$ cat src/rtl/alu_pc_unit_pkg.sv
// Shared types for the ALU / program-counter slice.
// Optional branch statistics are enabled with the ALU_PC_BR_STATS_EN macro
// (see alu_pc_unit.sv).
package alu_pc_unit_pkg;

    // ALU operation codes used by the upstream ALU.
    typedef enum logic [1:0] {
        kADD = 2'b00,
        kSUB = 2'b01,
        kAND = 2'b10,
        kXOR = 2'b11
    } alu_op_t;

    // Conditional-branch conditions, evaluated against the latched flags.
    typedef enum logic [1:0] {
        kALWAYS = 2'b00,
        kIFEQ   = 2'b01,
        kIFNE   = 2'b10,
        kIFZ    = 2'b11
    } br_cond_t;

    // Run/halt framing states.
    typedef enum logic [1:0] {
        IDLE   = 2'b00,
        RUN    = 2'b01,
        HALTED = 2'b10
    } pc_state_t;

    // Saturation ceiling of the taken-branch counter.
    localparam logic [15:0] BR_COUNT_MAX = 16'hFFFF;

endpackage

$ cat src/rtl/alu_pc_cond.sv
// Combinational branch-condition evaluator: decides whether a branch with the
// given condition would be taken using the latched Z/E flags.
module alu_pc_cond
    import alu_pc_unit_pkg::*;
(
    input  logic     i_flag_z,
    input  logic     i_flag_e,
    input  br_cond_t i_cond,
    output logic     o_taken
);

    // Decode the condition against the stored flags.
    always_comb begin
        o_taken = 1'b0;
        case (i_cond)
            kALWAYS: o_taken = 1'b1;
            kIFEQ:   o_taken = i_flag_e;
            kIFNE:   o_taken = ~i_flag_e;
            kIFZ:    o_taken = i_flag_z;
        endcase
    end

endmodule

$ cat src/rtl/alu_pc_unit.sv
// Program-counter / branch-resolution stage downstream of the ALU.
// Latches ALU ZERO/EQUAL on compare instructions, resolves conditional
// branches against those latched flags and produces the next PC each cycle,
// framed by an IDLE/RUN/HALTED state machine.
// Optional feature: define ALU_PC_BR_STATS_EN to add the saturating
// taken-branch counter output BR_COUNT.
module alu_pc_unit
    import alu_pc_unit_pkg::*;
#(
    parameter int unsigned     PC_W       = 10,
    parameter int unsigned     OFF_W      = 8,
    parameter logic [PC_W-1:0] START_ADDR = '0
) (
    input  logic             CLK,
    input  logic             RESET,
    input  logic             START,
    input  logic             HALT_REQ,
    input  logic             STALL,
    input  logic             FLAG_WR,
    input  logic             ZERO,
    input  logic             EQUAL,
    input  logic             BR_EN,
    input  br_cond_t         BR_COND,
    input  logic             BR_ABS,
    input  logic [PC_W-1:0]  BR_TARGET,
    input  logic [OFF_W-1:0] BR_OFFSET,
    output logic [PC_W-1:0]  PC,
    output logic             RUNNING,
    output logic             DONE,
    output logic             BR_TAKEN
`ifdef ALU_PC_BR_STATS_EN
    ,
    output logic [15:0]      BR_COUNT
`endif
);

    pc_state_t       r_state;
    logic [PC_W-1:0] r_pc;
    logic            r_running;
    logic            r_done;
    logic            r_br_taken;
    logic            r_flag_z;
    logic            r_flag_e;

    logic            w_cond_ok;
    logic            w_taken;
    logic            w_start_ok;
    logic            w_advance;
    logic [PC_W-1:0] w_off_ext;
    logic [PC_W-1:0] w_target;

    alu_pc_cond u_cond (
        .i_flag_z (r_flag_z),
        .i_flag_e (r_flag_e),
        .i_cond   (BR_COND),
        .o_taken  (w_cond_ok)
    );

    // START is only honoured outside RUN; in RUN a HALT_REQ or STALL blocks progress.
    assign w_start_ok = START && ((r_state == IDLE) || (r_state == HALTED));
    assign w_advance  = (r_state == RUN) && !HALT_REQ && !STALL;
    assign w_taken    = BR_EN && w_cond_ok;

    // Relative targets wrap silently modulo 2^PC_W in both directions.
    assign w_off_ext  = PC_W'($signed(BR_OFFSET));
    assign w_target   = BR_ABS ? BR_TARGET : (r_pc + w_off_ext);

    // Run/halt FSM with PC, flags and registered status outputs.
    always_ff @(posedge CLK) begin
        if (RESET) begin
            r_state    <= IDLE;
            r_pc       <= START_ADDR;
            r_running  <= 1'b0;
            r_done     <= 1'b0;
            r_br_taken <= 1'b0;
            r_flag_z   <= 1'b0;
            r_flag_e   <= 1'b0;
        end else begin
            r_br_taken <= 1'b0;
            case (r_state)
                IDLE, HALTED: begin
                    if (w_start_ok) begin
                        r_state   <= RUN;
                        r_pc      <= START_ADDR;
                        r_flag_z  <= 1'b0;
                        r_flag_e  <= 1'b0;
                        r_running <= 1'b1;
                        r_done    <= 1'b0;
                    end
                end
                RUN: begin
                    if (HALT_REQ) begin
                        r_state   <= HALTED;
                        r_running <= 1'b0;
                        r_done    <= 1'b1;
                    end else if (w_advance) begin
                        // Branch sees the old flags; a same-cycle FLAG_WR lands afterwards.
                        r_pc       <= w_taken ? w_target : (r_pc + PC_W'(1));
                        r_br_taken <= w_taken;
                        if (FLAG_WR) begin
                            r_flag_z <= ZERO;
                            r_flag_e <= EQUAL;
                        end
                    end
                end
                default: begin
                    r_state   <= IDLE;
                    r_running <= 1'b0;
                    r_done    <= 1'b0;
                end
            endcase
        end
    end

    assign PC       = r_pc;
    assign RUNNING  = r_running;
    assign DONE     = r_done;
    assign BR_TAKEN = r_br_taken;

`ifdef ALU_PC_BR_STATS_EN
    logic [15:0] r_br_count;

    // Saturating count of taken branches; restarts with each program run.
    always_ff @(posedge CLK) begin
        if (RESET || w_start_ok) begin
            r_br_count <= '0;
        end else if (w_advance && w_taken && (r_br_count != BR_COUNT_MAX)) begin
            r_br_count <= r_br_count + 16'd1;
        end
    end

    assign BR_COUNT = r_br_count;
`endif

endmodule
$ cat config.mk
export PLATFORM = asap7
export DESIGN_NAME = alu_pc_unit
export DESIGN_NICKNAME = d
export VERILOG_FILES = /design/src/rtl/alu_pc_unit_pkg.sv /design/src/rtl/alu_pc_cond.sv /design/src/rtl/alu_pc_unit.sv
export SDC_FILE = /design/constraint.sdc
export NUM_CORES = 1
export LEC_CHECK = 0
export ABC_AREA = 1
export BUFFER_PORTS_ARGS = -buffer_cell BUFx2_ASAP7_75t_R
export CAP_MARGIN = 25
export CORE_ASPECT_RATIO = 0.5
export CORE_MARGIN = 1
export CORE_UTILIZATION = 52
export CORNER = TC
export DETAILED_ROUTE_END_ITERATION = 10
export PLACE_DENSITY = 0.77
export SETUP_SLACK_MARGIN = 2.0
export SYNTH_ARGS = -nofsm -noshare
export SYNTH_HDL_FRONTEND = slang
export SYNTH_HIERARCHICAL = 1
export SYNTH_MINIMUM_KEEP_SIZE = 0
export SYNTH_SLANG_ARGS = --single-unit
$ cat constraint.sdc
# times in ps, capacitances in fF
create_clock -name CLK -period 310 [get_ports CLK]
set_input_delay 62 -clock CLK [delete_from_list [all_inputs] [get_ports CLK]]
set_output_delay 62 -clock CLK [all_outputs]
set_load 3 [all_outputs]
---- Word-level counts from Yosys, hierarchy flattened ----
Index checks and enable logic that the tools add are counted.
storage, ports and cells
  register bits ........................... 17
  input port bits ......................... 30
  output and inout port bits .............. 13
  logic and storage cells ................. 61
cells by class
  $add $sub $neg .......................... 2
  eq/ne operators ......................... 10
  mux-type cells .......................... 24
  bitwise operators ....................... 3
  reductions and logical operators ........ 15
operator list
  operator               number
  $mux 10                5
  $pmux 10 s2            1
  $add 10x1->10 const B  1
  $add 10x10->10         1
  $mux 1                 10
  $ne 2x2->1 const B     5
  $pmux 1 s2             4
  $eq 2x2->1 const B     3
  $reduce_and 5->1       1
  $eq 2x1->1 const B     2
  $logic_and 1x1->1      4
  $logic_not 2->1        2
  $mux 2                 2
  $pmux 1 s4             1
  $pmux 2 s2             1
  $reduce_and 4->1       1
  $reduce_or 4->1        1
  $not 1->1              3
  $logic_not 1->1        2
  $reduce_and 2->1       1
  $reduce_bool 2->1      1
  $reduce_or 2->1        1
  $logic_or 1x1->1       1

---- Longest topological paths before layout ----
Gate-level depths: netlist (run 1).
  depth in word-level cells ............... 7
  depth in mapped cells ................... 12
  gate-level depth less buffers ........... 12

---- Hierarchy ----
Netlist (run 1), hierarchy kept.
modules (own cells, without submodules)
  module       instances  cells an instance  area each (um^2)  seq. area each (um^2)
  alu_pc_unit  1          232                25.617            4.374
  alu_pc_cond  1          5                  0.510             0.000

---- Worst setup path before layout (run 1) ----
No wires, ideal clock.
  path kind ............................... register -> register
  start ................................... register r_pc[1] (netlist: PC[1])
  end ..................................... register r_pc[8] (netlist: PC[8])
  setup time .............................. 21.4 ps
  data arrival time ....................... 276.9 ps
  data required time ...................... 288.6 ps
  slack ................................... 11.7 ps
  cell stages (with the launch flop) ...... 12
  buffers on the path ..................... 0
  clock period less this slack ............ 298.3 ps
  cells stage by stage .................... DFFHQNx1 -> INVx2 -> FAx1 -> INVx1 -> OAI21x1 -> AOI21x1 -> NAND2x2 -> OAI21x1 -> AOI21x1 -> NAND2x1 -> AOI21x1 -> OAI21x1
on the way
  cells in the longest elaborated chain, start to end .. 6
  elaborated cells between the ends (all ways) .. 7
  classes of those cells .................. add/sub (2); mux (5)
RTL lines
  element                 RTL line           text
  start, declared         alu_pc_unit.sv:38  logic [PC_W-1:0] r_pc;
  start signal, assigned  alu_pc_unit.sv:98  r_pc <= w_taken ? w_target : (r_pc + PC_W'(1));
  $add 10x10->10          alu_pc_unit.sv:66  assign w_target = BR_ABS ? BR_TARGET : (r_pc + w_off_ext);
  $mux 10                 alu_pc_unit.sv:66
  $mux 10 (*)             alu_pc_unit.sv:98
  $mux 10 (*)             alu_pc_unit.sv:96  end else if (w_advance) begin
  $mux 10 (*)             alu_pc_unit.sv:92  if (HALT_REQ) begin
  $pmux 10 s2 (*)         alu_pc_unit.sv:80  case (r_state)
Mark *: on every way between the ends. The rest lies on a longest branch, timed or not. The select of a mux whose other input is x is not followed.
A chain may end at the register's enable or synchronous reset.

---- Worst setup path after layout (run 1) ----
Same ends and word-level chain as after synthesis.

==> results of run 1 <==
area by class of cell:
cell class	instances	area share
repair buffers	50	0.1235
multi-input cells	161	0.6012
inverters	54	0.08760
flip-flops and latches	15	0.1436
well taps	36	0.03447
clock buffers	4	0.009574
routing by layer:
layer,up-vias,part of all wire,global-route usage
M6,0,0,0
M3,113,0.46,0.1549
M4,34,0.070,0.02000
M7,-,0,0
M5,0,0.068,0.03715
M2,1067,0.39,0.1732
M1,835,-,-
path summary, 6_finish.rpt:
path / startpoint / endpoint / slack [ps] / cells after the start
setup / recovery: PC[1]$_SDFFE_PP0P_ / PC[8]$_SDFFE_PP0P_ / 34 / 11
hold / removal: HALT_REQ / r_state[0]$_SDFFE_PP0P_ / 52 / 3
setup reg to reg: PC[1]$_SDFFE_PP0P_ / PC[8]$_SDFFE_PP0P_ / 34 / 11
hold reg to reg: PC[3]$_SDFFE_PP0P_ / PC[3]$_SDFFE_PP0P_ / 82 / 2
worst max-delay path, cell delays in order, from the launching register on:
cell and delay (ps):
DFFHQNx1 61, INVx2 23, FAx1 27, INVx1 18
OAI21x1 16, AOI21x1 31, NAND2x2 19, OAI21x1 16
AOI21x1 12, NAND2x1 15, AOI21x1 12, OAI21x1 12
sequential cells by signal, summed over array words and instances, names as in the netlist:
name and count:
r_flag_e 1, BR_TAKEN 1, r_state 2, PC 10, r_flag_z 1
power by group:
part | switching [uW] | internal [uW]
logic | 29.4 | 21.6
registers | 1.44 | 58.7
clock network | 20.4 | 13.2
layout by cell type (no fill, tap or decap):
cell / instances
AND2x2: 10
AND3x1: 9
AO21x1: 17
AO21x2: 2
AO22x1: 1
AO22x2: 1
AO32x1: 3
AOI21x1: 19
AOI22x1: 1
BUFx2: 46
BUFx3: 8
DFFHQNx1: 15
FAx1: 1
INVx1: 42
INVx2: 8
INVx3: 1
INVx4: 2
INVx6: 1
NAND2x1: 24
NAND2x2: 9
NAND3x1: 5
NAND3x2: 2
NOR2x1: 10
NOR2x2: 8
NOR3x1: 1
OA211x2: 3
OA21x2: 8
OAI21x1: 18
OAI22x1: 1
XNOR2x1: 3
XNOR2x2: 2
XOR2x1: 2
XOR2x2: 1
logic make-up after synthesis:
kind of cell	Yosys count	synth area share
fa+ha+maj	1	0.007813
flops	15	0.1674
buf+inv	61	0.1317
simple gates	78	0.3315
compound gates	74	0.3097
xor+xnor	8	0.05190
stage by stage:
step           hold WS [ps]  area [um2]
3_3_place_gp          81.97       30.17
6_report              51.59       30.46
2_1_floorplan         78.33       26.13
4_1_cts               50.99       30.46
5_1_grt               50.80       30.46
3_5_place_dp          83.55       30.17
==> metrics.txt, run 1 <==
cts bufs inserted 3; first-pass GRT wire length 878 um; ys async rst share 0; Initial DRT Pass Iterations 2; routability cong. ~0.54; grt ovf 0; final core occ 0.6273; syn_nets 268; post-synthesis sequential element count 15; Pwr Density 4752 nW/um2; final setup vio count 0; Ant. Diodes 0; Hold Path Class in2reg; H-tree Lvls 1; core area 48.55 um2; Initial Util 0.5381; die area about 84 um2; length of routed M4 wiring between 30 and 40 um; Peak supply drop 1.563 mV; pre-CTS setup slack 5.872 ps; RSZ-0062 raised after global routing false; FILL cells 299; Layout area overhead 16.58%; final HPWL from detailed placement between 400 and 500 um; wirelength, routed 513 um; post_cts resized 0; Mapped Avg Cell Area about 0.11 um2; nets around 320; minimum clock period 276.2 ps; Register Area 4.374 um2; wire length on M3 238 um; CTS Buffer Depth 2; final-report hold violation count 0; Iteration-0 DRC Markers between 50 and 60; dominant cell type by area after synthesis DFFHQNx1; total track usage 0.07867; most common cell in the synthesized netlist INVx1; type of origin of the critical path flip-flop; wire per inst 1.603 um; outcome finished, final reports clean; max_cap viols 0; Cells after Synth 237; YS warnings 33; WL M2 202 um; final setup TNS 0 ps; Distinct cells, synth 35; ANT nets after route 0; worst setup margin around 34 ps; Critical Path Sink Type flip-flop; root buf cell BUFx2; fin. max-slew vios 0; fraction of the yosys area taken by sequential cells 0.1674; Post-synth top cells 42 x INVx1, 24 x NAND2x1, 19 x AOI21x1, 18 x OAI21x1, 17 x AO21x1; layout cell share with drive strength beyond 1 0.3944; number of global-route vias before repair 2081; top cells by area, synth DFFHQNx1 17%, AOI21x1 8.5%, NAND2x1 8.0%; CTS Hold Bufs 0; via/cell ratio ~6.4; Die X 12.02 um; Multi-input gate area 18.31 um2; clk sinks 15; Leak between 0.02 and 0.03 uW; top cell type's share of synthesized area 0.1674; # port buffers 42; I/O Pins 43; row cnt 18; CTS clock-pin slew for the worst setup and hold paths 30 ps; Final Total Pwr 144.7 uW; Critical Path AT 308 ps; CP Class reg2reg; # DRC 0; total number of vias just over 2000; largest net degree at the start of global routing 10; Worst-Margin Slew 80.19 ps; CTS tree built; Final Instance Count excl. Fillers 320; Post-Place Cells 316; # Post-CTS Setup Buffers 0; Tcrit/Tclk final 0.8910; cell area after synthesis 26.13 um2; Die Height 7.012 um; Synth Flop Type DFFHQNx1; final clock skew ~2.9 ps; Worst slew margin 0.7494; CP Max Fanout 5; Worst EP required 341 ps; clock latency on the worst-skew pair 45 ps; fmax 3620 MHz
Note: power is estimated with default switching activity, not from simulation.
==> run 2: changes to the inputs <==
--- a/config.mk
+++ b/config.mk
@@ -8,10 +8,11 @@
 export ABC_AREA = 1
 export BUFFER_PORTS_ARGS = -buffer_cell BUFx2_ASAP7_75t_R
 export CAP_MARGIN = 25
-export CORE_ASPECT_RATIO = 0.5
+export CORE_ASPECT_RATIO = 0.7
 export CORE_MARGIN = 1
 export CORE_UTILIZATION = 52
 export CORNER = TC
+export CTS_BUF_LIST = BUFx8_ASAP7_75t_R BUFx16f_ASAP7_75t_R
 export DETAILED_ROUTE_END_ITERATION = 10
 export PLACE_DENSITY = 0.77
 export SETUP_SLACK_MARGIN = 2.0
==> metrics.txt, run 2 (synthesized netlist as in run 1, its figures left out) <==
Leak approximately 0.028 uW; CP Max Fanout 5; nets 317; P_sw between 50 and 60 uW; largest net degree at the start of global routing 10; H-tree Lvls 1; pre-CTS setup slack about 8.5 ps; number of global-route vias before repair 2015; Hold Path Class in2reg; I/O Pins 43; Worst-Margin Slew slightly below 80 ps; CP Class reg2reg; Die X 10.47 um; Tcrit/Tclk final 0.8642; CP cell instances INVx2 -> FAx1 -> INVx1 -> OAI21x1 -> AOI21x1 -> NAND2x2 -> OAI21x1 -> AOI21x1 -> NAND2x1 -> AOI21x1 -> OAI21x1; P_int between 100 and 150 uW; post_cts resized 0; CTS clock-pin slew for the worst setup and hold paths 15 ps; length of routed M4 wiring 51 um; CTS tree built; WL M2 212 um; minimum clock period around 270 ps; via/cell ratio 6.242; wirelength, routed 508 um; Critical path buffers and inverters 2; Pwr Density 5419 nW/um2; # Post-CTS Setup Buffers 0; FILL cells about 270; sequential power share 0.362; Initial Util 0.5470; Worst slew margin 0.7582; final setup TNS 0 ps; Iteration-0 DRC Markers 12; # DRC 0; Peak supply drop 2.778 mV; clock power share 0.333; Ant. Diodes 0; Critical Path Sink Type flip-flop; cts bufs inserted 3; worst setup margin 42.09 ps; type of origin of the critical path flip-flop; layout cell share with drive strength beyond 1 0.3965; row cnt 21; clk sinks 15; Register Area 4.374 um2; Initial DRT Pass Iterations 3; Critical Path AT roughly 300 ps; core area 47.76 um2; grt ovf 0; die area ~83 um2; # port buffers 42; fmax approximately 3700 MHz; final HPWL from detailed placement 435.3 um; root buf cell BUFx8; fin. max-slew vios 0; Layout area overhead 18.70%; largest delay contributor family on the critical path compound AO/OA/AOI/OAI gates; commonest cells after routing, fill and taps aside 42 x INVx1, 42 x BUFx2, 24 x NAND2x1, 19 x AOI21x1, 18 x OAI21x1; Switching Fraction 0.3158; Multi-input gate area ~18 um2; Critical Path Max Stage Delay 57 ps; Comb power frac 0.305; wire length on M3 between 200 and 250 um; first-pass GRT wire length 861 um; CTS Hold Bufs 0; max reg flops 10; RSZ-0062 raised after global routing false; total track usage 0.08115; final setup vio count 0; Worst EP required 341 ps; ANT nets after route 0; final-report hold violation count 0; Die Height 7.930 um; routability cong. 0.5525; critical path's slowest cell DFFHQNx1; max_cap viols 0; wire per inst roughly 1.6 um; final clock skew 1.915 ps; CTS Buffer Depth 2; clock latency on the worst-skew pair 44 ps; total number of vias roughly 2000; outcome finished, final reports clean
run 2: changes by cell type in the layout (fill, tap and decap cells not counted):
cell	before	now
BUFx8	0	3
INVx2	8	9
BUFx3	8	9
BUFx2	46	42
run 2: path summary, 6_finish.rpt:
path / from / endpoint / slack (ps) / depth (start not counted)
min reg2reg: r_flag_z$_SDFFE_PP0P_ / r_flag_z$_SDFFE_PP0P_ / 83 / 2
max: PC[1]$_SDFFE_PP0P_ / PC[8]$_SDFFE_PP0P_ / 42 / 11
min: HALT_REQ / r_state[0]$_SDFFE_PP0P_ / 57 / 3
max reg2reg: PC[1]$_SDFFE_PP0P_ / PC[8]$_SDFFE_PP0P_ / 42 / 11
run 2: metal layers:
metal  track usage  share of wire  up-vias
M3          0.1557           0.44      106
M4         0.02771           0.10       26
M5         0.01946          0.039        0
M7               0              0        -
M1               -              -      837
M2          0.1913           0.42     1072
M6               0              0        0
run 2: power by group through the flow:
stage                     Combinational [uW]  Clock, uW  Sequential, uW
after floorplan                         37.6          0            62.9
after global placement                  50.8          0            62.7
after detailed placement                51.3          0            62.7
after CTS                               51.4       55.9            61.0
after global routing                    53.7       58.3            60.9
final                                   51.2       56.0            60.9
run 2: metrics by stage:
step / std cells / util / hold slack [ps] / total power, uW / instance area (um2)
floorplan: 237 / - / 78.33 / 100.5 / 26.13
global placement: 323 / 0.6371 / 83.03 / 113.5 / 30.43
detailed placement: 323 / 0.6371 / 82.61 / 114.0 / 30.43
CTS: 327 / 0.6493 / 57.14 / 168.2 / 31.01
global route: 327 / 0.6493 / 57.19 / 172.9 / 31.01
finish: 327 / 0.6493 / 56.73 / 168.1 / 31.01
run 2: worst register-to-register path, stage by stage, from the launching register on:
cell	delay [ps]
DFFHQNx1	57
INVx2	23
FAx1	28
INVx1	18
OAI21x1	16
AOI21x1	31
NAND2x2	19
OAI21x1	16
AOI21x1	12
NAND2x1	13
AOI21x1	11
OAI21x1	12
run 2: layout make-up:
class                      count  area share
clock buffer                   3     0.01693
timing repair buffer          51      0.1241
clock inverter                 1    0.001881
multi-input combinational    161      0.5905
inverter                      54     0.08604
tap                           42     0.03949
sequential                    15      0.1410
==> run 3: changes to the inputs <==
==> constraint.sdc (replaced) <==
# times in ps, capacitances in fF
create_clock -name CLK -period 310 [get_ports CLK]
set_input_delay 31 -clock CLK [delete_from_list [all_inputs] [get_ports CLK]]
set_output_delay 31 -clock CLK [all_outputs]
set_load 3 [all_outputs]
==> metrics.txt, run 3 (synthesized netlist as in run 1, its figures left out) <==
outcome finished, final reports clean; Hold Path Sink r_state[0]$_SDFFE_PP0P_; number of global-route vias before repair approximately 2000; core area ~48 um2; Tcrit/Tclk final 0.8874; worst flop-to-flop path endpoint PC[8]$_SDFFE_PP0P_; grt ovf 0; Worst EP required 342 ps; # Post-CTS Setup Buffers 0; Peak supply drop 3.057 mV; # DRC 0; Hold Path Class in2reg; Hold Crit Start HALT_REQ; Pwr Density 5425 nW/um2; final setup TNS 0 ps; row cnt 21; die area 83.04 um2; final setup vio count 0; via/cell ratio ~6.3; post_cts resized 0; Critical Path AT 307 ps; routability cong. 0.5265; CTS clock-pin slew for the worst setup and hold paths between 10 and 15 ps; CTS Hold Bufs 0; Worst slew margin 0.6269; Hold Path Stages 3; nets 313; max reg flops 10; Die Height a little under 8 um; Iteration-0 DRC Markers 9; minimum clock period approximately 280 ps; worst r2r path cells 11; wire per inst 1.567 um; # port buffers 42; Die X 10.47 um; I/O Pins 43; largest net degree at the start of global routing 13; Leak about 0.028 uW; H-tree Lvls 1; fmax 3635 MHz; cts bufs inserted 3; Initial DRT Pass Iterations 4; CTS Buffer Depth 2; total track usage 0.07978; max_cap viols 0; layout cell share with drive strength beyond 1 0.3879; final clock skew 2.138 ps; total number of vias 2027; commonest cells after routing, fill and taps aside 42 x INVx1, 42 x BUFx2, 24 x NAND2x1, 19 x AOI21x1, 18 x OAI21x1; Critical Path Sink Type flip-flop; Initial Util 0.5470; CP Class reg2reg; wirelength, routed 506 um; clock latency on the worst-skew pair ~45 ps; root buf cell BUFx8; clk sinks 15; final core occ 0.6419; length of routed M4 wiring 53 um; RSZ-0062 raised after global routing false; Layout area overhead 17.36%; type of origin of the critical path flip-flop; WL M2 approximately 210 um; CTS tree built; first-pass GRT wire length roughly 850 um; r2r setup slk 35 ps; fin. max-slew vios 0; final-report hold violation count 0; worst r2r src PC[1]$_SDFFE_PP0P_; final HPWL from detailed placement 424.3 um; ANT nets after route 0; highest metal used M5; Ant. Diodes 0; CP Max Fanout 5; wire length on M3 222 um; Worst-Margin Slew about 120 ps
## run 3: final cells by class
type                       count  area [um2]
sequential                    15       4.374
fill                         268       17.10
multi-input combinational    161       18.31
clock buffer                   3      0.5249
clock inverter                 1     0.05832
tap                           42       1.225
inverter                      54       2.668
timing repair buffer          47       3.499
## run 3: worst max path at each step
| stage | start | endpoint | depth (start not counted) |
|---|---|---|---|
| floorplan | PC[1]$_SDFFE_PP0P_ | PC[8]$_SDFFE_PP0P_ | 11 |
| detailed placement | BR_OFFSET[0] | PC[4]$_SDFFE_PP0P_ | 11 |
| CTS | PC[1]$_SDFFE_PP0P_ | PC[8]$_SDFFE_PP0P_ | 11 |
| global route | PC[1]$_SDFFE_PP0P_ | PC[8]$_SDFFE_PP0P_ | 11 |
| global placement | BR_OFFSET[0] | PC[4]$_SDFFE_PP0P_ | 11 |
| finish | PC[1]$_SDFFE_PP0P_ | PC[8]$_SDFFE_PP0P_ | 11 |
## run 3: critical path, stage by stage, from the launching register on
cell and delay, ps:
DFFHQNx1 56, INVx2 23, FAx1 30, INVx1 20
OAI21x1 16, AOI21x1 32, NAND2x2 18, OAI21x1 16
AOI21x1 12, NAND2x1 15, AOI21x1 11, OAI21x1 12
## run 3: power by group
| part | switching (uW) | internal (uW) | total [uW] |
|---|---|---|---|
| clock | 21.6 | 33.7 | 55.2 |
| sequential | 1.42 | 59.5 | 60.9 |
| combinational | 29.2 | 20.9 | 50.2 |
| total | 52.2 | 114 | 166 |
## run 3: metrics by stage
stage | cell area (um2) | setup slack (ps) | power (uW) | hold slack [ps] | cells
finish | 30.66 | 34.90 | 166.3 | 25.33 | 323
global route | 30.66 | 20.86 | 171.8 | 26.08 | 323
CTS | 30.66 | 33.02 | 167.3 | 25.49 | 323
detailed placement | 30.08 | 24.53 | 112.8 | 73.57 | 319
global placement | 30.08 | 30.12 | 112.4 | 73.56 | 319
floorplan | 26.13 | 11.68 | 100.5 | 47.33 | 237
## run 3: per-layer routing
layer  vias to the layer above  track usage
M6                           0            0
M3                         126       0.1517
M1                         829            -
M4                          31      0.02965
M2                        1041       0.1864
M7                           -            0
M5                           0      0.02054
